[config.mk]
export PLATFORM = ihp-sg13g2
export DESIGN_NAME = syn_pipeline_if_id
export DESIGN_NICKNAME = d
export VERILOG_FILES = /design/src/rtl/syn_pipeline_if_id_pkg.sv /design/src/rtl/syn_perf_counter.sv /design/src/rtl/syn_pipeline_if_id.sv
export SDC_FILE = /design/constraint.sdc
export NUM_CORES = 1
export LEC_CHECK = 0
export BUFFER_PORTS_ARGS = -buffer_cell sg13g2_buf_2
export CORE_ASPECT_RATIO = 2
export CORE_MARGIN = 25
export CORE_UTILIZATION = 47
export CTS_CLUSTER_DIAMETER = 120
export DETAILED_ROUTE_END_ITERATION = 10
export PLACE_DENSITY_LB_ADDON = 0.25
export RECOVER_POWER = 25
export SLEW_MARGIN = 10
export SYNTH_ARGS = -nofsm -noshare
export SYNTH_HDL_FRONTEND = slang
export SYNTH_SLANG_ARGS = --single-unit
[constraint.sdc]
create_clock -name clk -period 2.2 [get_ports clk]
set_input_delay 0.11 -clock clk [delete_from_list [all_inputs] [get_ports clk]]
set_output_delay 0.11 -clock clk [all_outputs]
set_load 0.005 [all_outputs]
[src/rtl/syn_pipeline_if_id_pkg.sv]
// Shared constants and the per-edge update decision for the IF/ID pipeline register.
package syn_pipeline_if_id_pkg;

  localparam int          IM_ADDR_BIT = 10;
  localparam int          PERF_W      = 32;
  localparam logic [31:0] INST_NOP    = 32'h0000_0000;

  typedef enum logic [1:0] {
    ACT_HOLD  = 2'd0,
    ACT_FLUSH = 2'd1,
    ACT_LOAD  = 2'd2
  } if_id_act_e;

  // Disabled step beats flush, flush beats the halt freeze, the freeze beats stall.
  function automatic if_id_act_e sel_action(
    input logic en,
    input logic flush,
    input logic halted,
    input logic stall
  );
    if (!en)
      return ACT_HOLD;
    else if (flush)
      return ACT_FLUSH;
    else if (halted || stall)
      return ACT_HOLD;
    else
      return ACT_LOAD;
  endfunction

endpackage

[src/rtl/syn_perf_counter.sv]
// Enable-gated wrapping event counter with synchronous active-low reset.
module syn_perf_counter
  import syn_pipeline_if_id_pkg::*;
(
  input  logic              clk,
  input  logic              rst_n,
  input  logic              inc,
  output logic [PERF_W-1:0] count
);

  logic [PERF_W-1:0] r_count;

  always_ff @(posedge clk) begin
    if (!rst_n)
      r_count <= '0;
    else if (inc)
      r_count <= r_count + PERF_W'(1);
  end

  assign count = r_count;

endmodule

[src/rtl/syn_pipeline_if_id.sv]
// IF/ID pipeline register with stall hold, flush bubble, sticky halt and PC hold request.
// Optional event counters are built only when PIPE_PERF_EN is defined.
module syn_pipeline_if_id
  import syn_pipeline_if_id_pkg::*;
#(
  parameter int ADDR_W = IM_ADDR_BIT,
  parameter int INST_W = 32
) (
  input  logic              clk,
  input  logic              rst_n,
  input  logic              en,
  input  logic              stall,
  input  logic              flush,
  input  logic              halt,
  input  logic [ADDR_W-1:0] pc_4,
  input  logic [INST_W-1:0] inst,
  output logic [ADDR_W-1:0] pc_4_if_id,
  output logic [INST_W-1:0] inst_if_id,
  output logic              valid_if_id,
  output logic              halted_if,
  output logic              pc_hold,
  output logic [31:0]       perf_inst,
  output logic [31:0]       perf_stall,
  output logic [31:0]       perf_flush
);

  logic [ADDR_W-1:0] r_pc_4;
  logic [INST_W-1:0] r_inst;
  logic              r_valid;
  logic              r_halted;
  if_id_act_e        w_act;

  assign w_act = sel_action(en, flush, r_halted, stall);

  always_ff @(posedge clk) begin
    if (!rst_n) begin
      r_pc_4  <= '0;
      r_inst  <= INST_W'(INST_NOP);
      r_valid <= 1'b0;
    end else begin
      case (w_act)
        ACT_LOAD: begin
          r_pc_4  <= pc_4;
          r_inst  <= inst;
          r_valid <= 1'b1;
        end
        ACT_FLUSH: begin
          r_pc_4  <= '0;
          r_inst  <= INST_W'(INST_NOP);
          r_valid <= 1'b0;
        end
        default: ;
      endcase
    end
  end

  // Halt takes effect from the edge after it is seen, so a same-edge load still lands.
  always_ff @(posedge clk) begin
    if (!rst_n)
      r_halted <= 1'b0;
    else if (en && halt)
      r_halted <= 1'b1;
  end

  // A flush redirect must reach the PC even while ID is asking for a stall.
  assign pc_hold     = r_halted | (stall & ~flush);
  assign pc_4_if_id  = r_pc_4;
  assign inst_if_id  = r_inst;
  assign valid_if_id = r_valid;
  assign halted_if   = r_halted;

`ifdef PIPE_PERF_EN
  logic w_inc_inst;
  logic w_inc_stall;
  logic w_inc_flush;

  assign w_inc_inst  = (w_act == ACT_LOAD);
  assign w_inc_stall = en & stall & ~flush;
  assign w_inc_flush = en & flush;

  syn_perf_counter u_perf_inst (
    .clk   (clk),
    .rst_n (rst_n),
    .inc   (w_inc_inst),
    .count (perf_inst)
  );

  syn_perf_counter u_perf_stall (
    .clk   (clk),
    .rst_n (rst_n),
    .inc   (w_inc_stall),
    .count (perf_stall)
  );

  syn_perf_counter u_perf_flush (
    .clk   (clk),
    .rst_n (rst_n),
    .inc   (w_inc_flush),
    .count (perf_flush)
  );
`else
  assign perf_inst  = 32'd0;
  assign perf_stall = 32'd0;
  assign perf_flush = 32'd0;
`endif

endmodule

== Word level (Yosys, flattened, before mapping) ==
Cells that the tools add are included.

* Register bits: 44
* Output and inout port bits: 141
* Logic and storage cells: 18

* Equality and inequality tests: 2
* Multiplexer cells: 6
* Bitwise gates (word level): 3
* Reduce and logical (&&, ||, !) cells: 3

{| class="wikitable"
|+ Operator list
! operator !! count
|-
| 32-bit case mux with 2 select lines || 1
|-
| 10-bit case mux with 2 select lines || 1
|-
| 2-bit 2-to-1 mux || 3
|-
| 2-bit by 1-bit equality test with 1-bit output, second input constant || 1
|-
| 2-bit equality test, second input constant || 1
|-
| 1-bit case mux with 2 select lines || 1
|-
| 2-bit nonzero test || 1
|-
| 1-bit bitwise AND || 1
|-
| 1-bit logical AND || 1
|-
| 1-bit logical OR || 1
|-
| 1-bit NOT || 1
|-
| 1-bit bitwise OR || 1
|}

== Depth between registers and ports, before layout ==
Gate-level depths: netlist of run 1.

* Depth in word-level cells: 6
* Gate-level depth with buffers: 6

== Least setup slack after synthesis of run 1 ==
OpenSTA, ideal clock, no wires.

* Path kind: register to register
* Start: reg r_halted (netlist: halted_if)
* End: reg r_inst[10] (netlist: inst_if_id[10])
* Data arrival time: 738 ps
* Required time: 2079 ps
* Setup slack: 1340 ps
* Stages on the path, launching flop included: 7
* Buffers on the path: 3
* Path through: dfrbpq_1 -> or2_1 -> buf_4 -> a22oi_1 -> buf_8 -> buf_16 -> o21ai_1

* Word-level cells in the longest chain between the ends: 6
* Elaborated cells on any way between the ends: 8

{| class="wikitable"
|+ Ends and longest elaborated chain
! what !! line !! RTL
|-
| from (decl) || syn_pipeline_if_id.sv:30 || <nowiki>logic r_halted;</nowiki>
|-
| from (signal assigned) || syn_pipeline_if_id.sv:60 || <nowiki>r_halted <= 1'b0;</nowiki>
|-
| from (signal assigned) || syn_pipeline_if_id.sv:62 || <nowiki>r_halted <= 1'b1;</nowiki>
|-
| 1-bit logical OR * || syn_pipeline_if_id_pkg.sv:25 || <nowiki>else if (halted || stall)</nowiki>
|-
| 2-bit 2-to-1 mux * || syn_pipeline_if_id_pkg.sv:25 ||
|-
| 2-bit 2-to-1 mux * || syn_pipeline_if_id_pkg.sv:23 || <nowiki>else if (flush)</nowiki>
|-
| 2-bit 2-to-1 mux * || syn_pipeline_if_id_pkg.sv:21 || <nowiki>if (!en)</nowiki>
|-
| 2-bit by 1-bit equality test with 1-bit output or 2-bit equality test (tied branches) || syn_pipeline_if_id.sv:41 || <nowiki>case (w_act)</nowiki>
|-
| 32-bit case mux with 2 select lines or 2-bit nonzero test (tied branches) || -- ||
|-
| to (signal assigned) || syn_pipeline_if_id.sv:38 || <nowiki>r_inst <= INST_W'(INST_NOP);</nowiki>
|-
| to (signal assigned) || syn_pipeline_if_id.sv:44 || <nowiki>r_inst <= inst;</nowiki>
|-
| to (signal assigned) || syn_pipeline_if_id.sv:49 || <nowiki>r_inst <= INST_W'(INST_NOP);</nowiki>
|-
| to (decl) || syn_pipeline_if_id.sv:28 || <nowiki>logic [INST_W-1:0] r_inst;</nowiki>
|}

Mark *: on every way between the ends. The rest lies on a longest branch, timed or not.
A chain may end at the register's enable or synchronous reset.

== Final worst setup path of run 1 ==
* Start: reg r_halted (netlist: halted_if)
* End: reg r_pc_4[8] (netlist: pc_4_if_id[8])

* Word-level cells in the longest chain between the ends: 6
* Elaborated cells on any way between the ends: 8

{| class="wikitable"
|+ Ends and longest elaborated chain
! what !! line !! RTL
|-
| 1-bit logical OR * || syn_pipeline_if_id_pkg.sv:25 ||
|-
| 2-bit 2-to-1 mux * || syn_pipeline_if_id_pkg.sv:25 ||
|-
| 2-bit 2-to-1 mux * || syn_pipeline_if_id_pkg.sv:23 ||
|-
| 2-bit 2-to-1 mux * || syn_pipeline_if_id_pkg.sv:21 ||
|-
| 2-bit by 1-bit equality test with 1-bit output or 2-bit equality test (tied branches) || syn_pipeline_if_id.sv:41 ||
|-
| 10-bit case mux with 2 select lines or 2-bit nonzero test (tied branches) || -- ||
|-
| to (signal assigned) || syn_pipeline_if_id.sv:43 || <nowiki>r_pc_4 <= pc_4;</nowiki>
|-
| to (decl) || syn_pipeline_if_id.sv:27 || <nowiki>logic [ADDR_W-1:0] r_pc_4;</nowiki>
|}

Marked as above.

==> results of run 1 <==
[cells by family after synthesis]
logic type             Yosys count  share of synthesized area (%)
DFF                             44                          49.38
AOI/OAI and AO/OA               63                          13.22
buffers and inverters          144                          26.14
and+or+nand+nor                 47                          10.93
other                            2                         0.3325
[power by group]
part / internal (W) / switching [W]
Combinational: 0.0000515 / 0.000108
Clock: 0.000156 / 0.000179
Sequential: 0.00111 / 0.00000840
[metrics by stage]
stage | instance area (um2) | std cells | utilization, % | total power, W | worst slack [ps]
3_5_place_dp | 5396 | 439 | 60.26 | 0.001280 | 933.0
5_1_grt | 5509 | 452 | 61.52 | 0.001678 | 807.4
3_3_place_gp | 5396 | 439 | 60.26 | 0.001276 | 982.4
6_report | 5509 | 452 | 61.52 | 0.001612 | 921.6
4_1_cts | 5548 | 452 | 61.97 | 0.001608 | 913.1
2_1_floorplan | 5367 | 438 | - | 0.001259 | 1340
[layout make-up]
class	instances	area, um2
sequential	44	2156
multi-input combinational	110	1054
clock inverter	4	21.77
clock buffer	9	130.6
tie	140	1016
inverter	28	154.2
fill	522	3446
timing repair buffer	117	976.1
[sequential cells by signal, indices dropped and copies added, names as in the netlist]
signal,count
inst_if_id,32
pc_4_if_id,10
halted_if,1
valid_if_id,1
[worst min path at each step]
stage | to | depth (start not counted) | from
2_1_floorplan | halted_if$_SDFFE_PN0P_ | 1 | rst_n
4_1_cts | pc_4_if_id[5]$_SDFFE_PN0P_ | 3 | pc_4[5]
5_1_grt | inst_if_id[13]$_SDFFE_PN0P_ | 3 | inst[13]
3_3_place_gp | valid_if_id$_SDFFE_PN0P_ | 2 | valid_if_id$_SDFFE_PN0P_
3_5_place_dp | valid_if_id$_SDFFE_PN0P_ | 2 | valid_if_id$_SDFFE_PN0P_
6_report | pc_4_if_id[5]$_SDFFE_PN0P_ | 3 | pc_4[5]
[routing by layer]
metal	vias to the layer above	GRT usage, %	routed length (um)
Metal2	943	20.72	6977
Metal4	0	0	209
Metal1	1095	-	-
Metal5	-	0	0
Metal3	46	11.67	5467
[tightest hold or removal path, stage by stage]
cell and delay, ps:
sg13g2_buf_2 60, sg13g2_nand4_1 40, sg13g2_o21ai_1 40
[cells in the final DEF (no fill, tap or decap)]
cell             netlist  layout
sg13g2_buf_1         103      47
sg13g2_buf_2           7      70
sg13g2_dfrbpq_1       44      44
sg13g2_a21o_1          1       1
sg13g2_nor2_2          1       1
sg13g2_a21oi_1        18      18
sg13g2_tiehi           1      44
sg13g2_o21ai_1        43      43
sg13g2_buf_4           1       9
sg13g2_inv_2           1       1
sg13g2_inv_1          27      31
sg13g2_nor2b_1         1       1
sg13g2_nand4_1        26      26
sg13g2_nor2b_2         1       1
sg13g2_tielo           1      96
sg13g2_or2_1           1       1
sg13g2_a22oi_1         1       1
sg13g2_nand3_1        16      16
sg13g2_nor2_1          1       1
==> summary.md, run 1 <==
The flow ran to the end, and the final reports show no timing, DRC or antenna violations. The core region is 8954 um2. After detailed routing, the number of vias per cell comes to 4.611. Number of stages on the worst setup path: 5. The final sum of negative setup slack was 0 ps; the worst-path maximum fanout was 8. The number of buffers and inverters on the critical path is 2. From left edge to right edge, the die measures 118.1 um. In this run the remaining antenna-violating nets after routing total 0. Global routing consumed, over all layers together, 7.809% of the routing resources. By count the netlist is led by sg13g2_buf_1 (103), sg13g2_dfrbpq_1 (44), sg13g2_o21ai_1 (43).

In this run the worst hold path is classified as primary input to flip-flop. The clock passes through at most 2 buffers. The number of antenna violations at the first check in global routing is 0. The repair_antennas step left the layout with diodes totalling 0. Dividing total power by cell area gives a power density of 292.7 nW/um2.

The clock arrives with 3.198 ps of skew. The later pin in the worst-skew pair is clocked with a latency of 220 ps. The tools report the post-synthesis instance area as 4365 um2. The count of yosys warnings during synthesis is 1. Cells with a size suffix above 1 make up 18.14% of the layout. The layout overhead on the synthesized area is 26.18%.

Static timing analysis puts the maximum clock frequency at 782.2 MHz. The detailed router finished its first iteration with 81 violations. Among the stages of the critical path, the cell type that occurs most often is sg13g2_buf_1.

The area share of the largest cell type after synthesis was 49.38%. The tree built by TritonCTS fans out to 44 sinks. The flip-flop cell with the highest count after synthesis is sg13g2_dfrbpq_1. TritonCTS built the clock tree. The worst pin sits at a relative slew slack of 85.96%. Standard cell with the maximum stage delay on the critical path: sg13g2_a22oi_1. Among cell families on the critical path, the largest total delay comes from buffers and inverters.

The floorplan step set the die height to 186.3 um. Across the VDD grid, the largest voltage drop is 3.605 mV. STA puts the critical path data required time at 2300 ps.

Entering global routing, the biggest net connects 9 pins. The first detailed-routing pass took 4 iterations. During placement, the flow inserted port buffers numbering 92.

For the routed wire length, the log shows 12,650 um. Clock-pin slew was measured on the worst setup and hold paths at 40 ps. For this run the aggregate overflow at the end of global routing stands at 0.

The logs give 920 ps for the slack of the worst reg-to-reg path and 0 for the max-fanout violation count. The transition time at the pin with the least slew margin came out at 352.0 ps. The tools report the I/O pin count as 189. The highest cell delay on the worst timing path came out at 310 ps. The share of the Yosys chip area taken by registers is 49.38%. The biggest area contributor in the post-synthesis netlist is sg13g2_dfrbpq_1. In this run the core area contains 35 standard-cell rows. The number of register bits inferred by synthesis was 44; the via count of the first global-routing pass was 2,131. For the worst flop-to-flop path, the logic depth is 5.

The post-layout minimum cycle time was 1278 ps; the number of distinct library cells after synthesis was 21. In this run the critical register-to-register path is captured at pc_4_if_id[8]$_SDFFE_PN0P_. For this design, the CTS-stage hold fixing added 0 buffers. The average wire per cell in the routed design came out at 28.00 um. The full die area is 22,010 um2. Tap insertion was completed with 0 tapcells. Setup violations remaining at the end of the flow were counted as 0.

In this run the post-CTS setup repair buffer count came out at 0. The worst register-to-register path begins at halted_if$_SDFFE_PN0P_. The number of clock buffers added by TritonCTS is 9. Hold is met by 57.67 ps. For this run, design rule violations remaining after detail routing come to 0. Setup repair after global routing left no endpoint under its margin.

Kind of critical path: flip-flop to flip-flop. At the worst endpoint, the arrival time is 1380 ps. Tracing the worst setup path back leads to its startpoint at halted_if$_SDFFE_PN0P_.

For the final number of hold-violating endpoints, the log shows 0. Buffer type at the clock tree root: sg13g2_buf_4. Across the run, the number of max-cap violations was 0. The worst setup path is captured at a flip-flop.

Synthesis produced 300 cells. The tools report the worst setup path endpoint as pc_4_if_id[8]$_SDFFE_PN0P_. The logs give 0.5837 for the final RePlAce weighted congestion and 11,230 um for the HPWL after detailed placement. After clock tree synthesis, the repair step resized 0 gates. The depth of the CTS H-tree was 3; the initial core utilization was 48.75%.

Averaged over all synthesized cells, the footprint is 14.55 um2. STA classifies the critical path startpoint as a flip-flop. The most common cell in the synthesized netlist is sg13g2_buf_1. Yosys attributes the largest share of cell area to sg13g2_dfrbpq_1 (49%), sg13g2_buf_1 (17%), sg13g2_o21ai_1 (8.9%). The part of the cycle the worst path needs is 58.11%.

For the static leakage power, the log shows 229.2 nW. Number of pins with negative max-slew slack in the final report: 0. For this run, the post-layout net count is 498.

The routed layout has 2,084 vias. Traced cell by cell, the critical path runs through or2_1, a22oi_1, buf_1, buf_1, o21ai_1. The run gives 17,510 um as the wire length of the first global-routing pass.
(Power assumes the default switching activity.)
==> inputs of run 2 (changes only) <==
CORE_UTILIZATION = 43   (was 47)
clock period = 1.3 ns   (was 2.2 ns; I/O delays follow)
==> summary.md, run 2 (synthesis gave the netlist of run 1 again) <==
The minimum hold slack was 56.90 ps (was 57.67 ps). The maximum clock rate came out at 956.1 MHz (was 782.2 MHz). The transition time at the pin with the least slew margin was 375.4 ps (was 352.0 ps); the worst-path maximum fanout was 8 (unchanged). The run gives 0 (unchanged) as the number of antenna diodes.

The worst setup path endpoint was inst_if_id[22]$_SDFFE_PN0P_ (was pc_4_if_id[8]$_SDFFE_PN0P_). The via count of the first global-routing pass is 2,124 (was 2,131). Setup repair after global routing left no endpoint under its margin.

The final sum of negative setup slack was 0 ps (unchanged); the post-layout minimum cycle time was 1046 ps (was 1278 ps). Total power density per cell area: 540.0 nW/um2 (was 292.7 nW/um2). The vertical extent of the die is 192.5 um (was 186.3 um), and the first-pass detailed-route iteration total is 4 (unchanged). Switching share of power: 18.09% (was 18.27%).

The most frequent standard cell in the layout excluding fill and tap cells is sg13g2_tielo (unchanged). The category of the worst setup path capture point is a flip-flop (unchanged). The wire length of the first global-routing pass was 17,630 um (was 17,510 um).

The HPWL after detailed placement came out at 11,310 um (was 11,230 um). The remaining number of nets flagged by the antenna check after routing is 0 (unchanged), and the TritonCTS buffer count is 9 (unchanged). The average wire per cell in the routed design is 28.07 um (was 28.00 um). The CTS sink count is 44 (unchanged). Kind of start point of the critical path: a flip-flop (unchanged). The run finished with clean final reports.

The internal power was 0.002505 W (was 0.001317 W). The endpoint of the worst-slack reg-to-reg timing path is inst_if_id[22]$_SDFFE_PN0P_ (was pc_4_if_id[8]$_SDFFE_PN0P_). The final number of hold-violating endpoints was 0 (unchanged). For the area of the core, the log shows 9869 um2 (was 8954 um2).

The pin count of the biggest net entering global routing was 9 (unchanged). The number of pins with negative max-slew slack in the final report is 0 (unchanged), and the part of the cycle the worst path needs is 80.45% (was 58.11%). The layout overhead on the synthesized area is 29.72% (was 26.18%), and the power share of the sequential group is 62.1% (was 69.4%). The full die area was 23,340 um2 (was 22,010 um2).

The number of flip-flops under the largest register name was 32 (unchanged); the total of max-cap violations was 0 (unchanged). The part of the total power dissipated in combinational logic is 9.4% (was 9.9%), and the setup fix buffers added after clock tree synthesis is 0 (unchanged). The worst vdd rail ir drop was 3.695 mV (was 3.605 mV).

The quantity of gates resized following cts was 0 (unchanged). TritonCTS built the clock tree. The floorplan row count is 37 (was 35), and the number of cell instances on the worst register-to-register path is 5 (unchanged). Worst min-delay path class: primary input to flip-flop (unchanged). The initial core utilization is 44.24% (was 48.75%), and the share of power burned in the clock network is 28.5% (was 20.8%).

The routed wire length came out at 12,770 um (was 12,650 um). Most frequent cells in the layout: sg13g2_tielo (96), sg13g2_buf_2 (71), sg13g2_buf_1 (46) (was sg13g2_tielo (96), sg13g2_buf_2 (70), sg13g2_buf_1 (47)). The tools report the buffer type at the clock tree root as sg13g2_buf_8 (was sg13g2_buf_4).

The depth of the CTS H-tree is 3 (unchanged). The largest clock skew in the final design is 3.715 ps (was 3.198 ps), and the number of buffers between clock root and the deepest sink is 2 (unchanged). The count of hold-fix buffers inserted at cts is 0 (unchanged).

The slack of the worst reg-to-reg path was 250 ps (was 920 ps). The layout net count was 501 (was 498); the tightest slew margin relative to the limit was 85.03% (was 85.96%). The final core area utilization was 57.38% (was 61.52%); the detailed-route vias per instance was 4.495 (was 4.611). The startpoint of the worst-slack reg-to-reg timing path was halted_if$_SDFFE_PN0P_ (unchanged). The total track usage came out at 7.533% (was 7.809%).

Via count: 2,045 (was 2,084). The run gives 0.0005531 W (was 0.0002946 W) as the power dissipated by switching net loads. The critical path arrival is 1090 ps (was 1380 ps), and the clock latency of the later-clocked register in the worst-skew pair is 180 ps (was 220 ps). The final global-route overflow total came out at 0 (unchanged).

The horizontal die dimension was 121.2 um (was 118.1 um); the final RePlAce weighted congestion was 0.5997 (was 0.5837). The count of input and output buffers came out at 92 (unchanged). For the I/O pin count, the log shows 189 (unchanged).

The number of remaining DRC errors came out at 0 (unchanged). The run gives 0 (unchanged) as the final-report setup violation count. The static leakage power was 285.1 nW (was 229.2 nW); the well tap count was 0 (unchanged). Kind of critical path: flip-flop to flip-flop (unchanged). The number of violations reported at the end of detailed-routing iteration 0 came out at 120 (was 81).

The required time at the worst-slack endpoint came out at 1340 ps (was 2300 ps). The max-fanout violation count came out at 0 (unchanged). Share of post-route cells with drive strength above 1: 18.90% (was 18.14%).

The clock transition at the register clock pins on the worst setup and hold paths after CTS came out at 30 ps (was 40 ps). The hold path startpoint is inst[26] (was pc_4[5]). For the number of antenna violations at the first check in global routing, the log shows 0 (unchanged). The startpoint of the most critical setup path is halted_if$_SDFFE_PN0P_ (unchanged).
[run 2: layout make-up]
cell class | instances | area, um2
Clock buffer | 9 | 212.3
Clock inverter | 4 | 21.77
Fill cell | 566 | 4206
Inverter | 28 | 154.2
Multi-Input combinational cell | 110 | 1054
Sequential cell | 44 | 2156
Tie cell | 140 | 1016
Timing Repair Buffer | 120 | 1049
[run 2: worst min path at each step]
stage | to | slack, ps | depth (start not counted)
final | inst_if_id[26]$_SDFFE_PN0P_ | 60 | 3
after global routing | inst_if_id[23]$_SDFFE_PN0P_ | 50 | 3
after CTS | inst_if_id[26]$_SDFFE_PN0P_ | 50 | 3
after detailed placement | inst_if_id[26]$_SDFFE_PN0P_ | 240 | 3
after global placement | pc_4_if_id[2]$_SDFFE_PN0P_ | 240 | 3
after floorplan | halted_if$_SDFFE_PN0P_ | 150 | 1
[run 2: worst max-delay path, stage by stage (launching register included)]
cell and delay (ps):
sg13g2_dfrbpq_1 220, sg13g2_or2_1 120, sg13g2_buf_1 180, sg13g2_buf_1 210, sg13g2_o21ai_1 100, sg13g2_a21oi_1 80
[run 2: per-layer routing]
metal	routed length (um)	track usage [%]	up-vias	part of all wire, %
Metal5	0	0	-	0
Metal4	253	0	0	2.0
Metal3	5513	10.82	36	43
Metal2	7007	20.31	898	55
Metal1	-	-	1111	-
[run 2: power groups by stage]
stage	registers, W	clock network [W]	logic (W)
final	0.00190	0.000872	0.000287
after global routing	0.00190	0.000942	0.000327
after CTS	0.00190	0.000890	0.000267
after detailed placement	0.00192	0	0.000266
after global placement	0.00192	0	0.000263
after floorplan	0.00192	0	0.000215
[run 2: stage by stage]
step	power (W)	worst slack, ps	cell area [um2]	cells
5_1_grt	0.003170	151.3	5663	455
3_5_place_dp	0.002183	254.5	5469	442
4_1_cts	0.003057	257.6	5703	455
2_1_floorplan	0.002130	440.3	5367	438
6_report	0.003058	254.1	5663	455
3_3_place_gp	0.002178	278.2	5469	442
==> inputs of run 3 (changes only) <==
CORE_UTILIZATION = 39   (was 43)
clock period = 0.9 ns   (was 1.3 ns; I/O delays follow)
==> summary.md, run 3 (synthesis gave the netlist of run 1 again) <==
Power dissipated by switching net loads: 0.0008007 W (was 0.0005531 W). The run gives 6.965% (was 7.533%) as the total track usage. The critical path arrival was 890 ps (was 1090 ps).

The initial core utilization was 40.06% (was 44.24%); the detailed-route vias per instance was 4.470 (was 4.495). The flow ran to the end, and the final reports show no timing, DRC or antenna violations. The run gives 10,900 um2 (was 9869 um2) as the area of the core. The most frequent standard cell in the layout excluding fill and tap cells was sg13g2_buf_2 (was sg13g2_tielo). The transition time at the pin with the least slew margin is 174.5 ps (was 375.4 ps), and the vertical extent of the die is 199.6 um (was 192.5 um). The share of post-route cells with drive strength above 1 is 25.75% (was 18.90%).

Most frequent cells in the layout: sg13g2_buf_2 (101), sg13g2_tielo (96), sg13g2_tiehi (44) (was sg13g2_tielo (96), sg13g2_buf_2 (71), sg13g2_buf_1 (46)). Total power density per cell area: 762.0 nW/um2 (was 540.0 nW/um2). The remaining number of nets flagged by the antenna check after routing is 0 (unchanged).

The number of antenna violations at the first check in global routing is 0 (unchanged). TritonCTS built the clock tree. The average wire per cell in the routed design came out at 27.27 um (was 28.07 um). The tools report the kind of start point of the critical path as a flip-flop (unchanged). The number of cell instances on the worst register-to-register path works out to 5 (unchanged).

The number of cells in the finished layout apart from fillers was 466 (was 455). The tools report the power share of the sequential group as 61.7% (was 62.1%). Buffer type at the clock tree root: sg13g2_buf_8 (unchanged). The logs give 12,710 um (was 12,770 um) for the routed wire length and 39 (was 37) for the floorplan row count. The final RePlAce weighted congestion is 0.6253 (was 0.5997), and the number of pins with negative max-slew slack in the final report is 0 (unchanged). The clock transition at the register clock pins on the worst setup and hold paths after CTS works out to 30 ps (about the same). Category of the worst setup path capture point: a flip-flop (unchanged). The number of flip-flops under the largest register name is 32 (unchanged). For the number of antenna diodes, the log shows 0 (unchanged). The final global-route overflow total came out at 0 (unchanged). For the largest clock skew in the final design, the log shows 2.130 ps (was 3.715 ps). The setup fix buffers added after clock tree synthesis was 0 (unchanged); the internal power was 0.003648 W (was 0.002505 W). The run gives 4 (unchanged) as the first-pass detailed-route iteration total.

The kind of critical path was flip-flop to flip-flop (unchanged). The depth of the CTS H-tree came out at 3 (unchanged). The worst-path maximum fanout was 5 (was 8); the final number of hold-violating endpoints was 0 (unchanged). Count of hold-fix buffers inserted at cts: 0 (unchanged). The run gives 6.940 mV (was 3.695 mV) as the worst vdd rail ir drop.

Layout overhead on the synthesized area: 33.75% (was 29.72%). The run gives 1188 MHz (was 956.1 MHz) as the maximum clock rate. Worst min-delay path class: primary input to flip-flop (unchanged).

The full die area was 24,910 um2 (was 23,340 um2). The run gives 0 (unchanged) as the max-fanout violation count. The pin count of the biggest net entering global routing came out at 9 (unchanged). Setup repair after global routing could not meet its margin everywhere. The final-report setup violation count is 0 (unchanged), and the CTS sink count is 44 (unchanged). The run gives 10.1% (was 9.4%) as the part of the total power dissipated in combinational logic. The number of placed instances, taps included is 453 (was 442), and the TritonCTS buffer count is 9 (unchanged). The clock latency of the later-clocked register in the worst-skew pair is 170 ps (was 180 ps), and the via count is 2,083 (was 2,045). The number of buffers between clock root and the deepest sink is 2 (unchanged). The post-layout minimum cycle time works out to 842.0 ps (was 1046 ps).

The number of violations reported at the end of detailed-routing iteration 0 came out at 95 (was 120). The part of the cycle the worst path needs works out to 93.55% (was 80.45%). The total of max-cap violations came out at 0 (unchanged).

The required time at the worst-slack endpoint was 950 ps (was 1340 ps); the count of input and output buffers was 92 (unchanged). The post-route total power was 0.004449 W (was 0.003058 W); the horizontal die dimension was 124.8 um (was 121.2 um). Worst hold path depth: 3 (unchanged). The via count of the first global-routing pass was 2,209 (was 2,124); the HPWL after detailed placement was 11,170 um (was 11,310 um). The run gives 17,790 um (was 17,630 um) as the wire length of the first global-routing pass. The switching share of power was 18.00% (was 18.09%). The logs give 53.58% (was 57.38%) for the final core area utilization and 342.2 nW (was 285.1 nW) for the static leakage power. The well tap count came out at 0 (unchanged). The share of power burned in the clock network is 28.3% (was 28.5%), and the layout net count is 512 (was 501). The tightest slew margin relative to the limit is 93.04% (was 85.03%). The number of remaining DRC errors was 0 (unchanged). The run gives 189 (unchanged) as the I/O pin count.
-- run 3: changes by cell type in the layout (fill, tap and decap cells not counted) --
cell,before,now
sg13g2_buf_4,0,1
sg13g2_dfrbpq_1,44,43
sg13g2_buf_2,71,101
sg13g2_buf_1,46,24
sg13g2_buf_8,12,14
sg13g2_dfrbpq_2,0,1
-- run 3: metrics by stage --
stage / area (um2) / hold WS [ps] / setup TNS, ps / setup WS [ps]
finish: 5839 / 41.71 / 0 / 58.01
CTS: 5819 / 31.14 / 0 / 26.00
floorplan: 5367 / 134.7 / 0 / 40.33
global route: 5839 / 25.69 / -14.88 / -4.728
global placement: 5581 / 217.6 / 0 / 57.68
detailed placement: 5581 / 219.2 / 0 / 3.626
-- run 3: worst max-delay path, stage by stage, from the launching register on --
cell	delay [ps]
sg13g2_dfrbpq_2	200
sg13g2_or2_1	120
sg13g2_buf_2	100
sg13g2_buf_1	110
sg13g2_o21ai_1	100
sg13g2_a21oi_1	80
-- run 3: final cells by class --
class	count	area [um2]
Clock buffer	9	212.3
Multi-Input combinational cell	110	1054
Tie cell	140	1016
Inverter	28	154.2
Clock inverter	4	21.77
Timing Repair Buffer	131	1223
Sequential cell	44	2157
Fill cell	645	5059
-- run 3: path summary, 6_finish.rpt --
| check | start | end | slack [ps] |
|---|---|---|---|
| max | halted_if$_SDFFE_PN0P_ | inst_if_id[21]$_SDFFE_PN0P_ | 60 |
| min | inst[12] | inst_if_id[12]$_SDFFE_PN0P_ | 40 |
| min reg2reg | valid_if_id$_SDFFE_PN0P_ | valid_if_id$_SDFFE_PN0P_ | 280 |
| max reg2reg | halted_if$_SDFFE_PN0P_ | inst_if_id[21]$_SDFFE_PN0P_ | 60 |
-- run 3: routing by layer --
layer   vias to the layer above  wire (um)  track usage (%)
Metal3                       33       5895            10.81
Metal1                     1129          -                -
Metal2                      921       6526            17.54
Metal5                        -          0                0
Metal4                        0        288           0.3779
-- run 3: timing repair --
action,CTS,global route
gates resized for setup,2,5
setup endpoints to repair,2,27
cloned,0,0
pin swaps,0,5
-- run 3: power by group through the flow --
stage | combinational [W] | clock, W | sequential [W]
final | 0.000447 | 0.00126 | 0.00274
after detailed placement | 0.000406 | 0 | 0.00277
after global placement | 0.000404 | 0 | 0.00277
after floorplan | 0.000310 | 0 | 0.00277
after CTS | 0.000409 | 0.00130 | 0.00274
after global routing | 0.000507 | 0.00136 | 0.00275
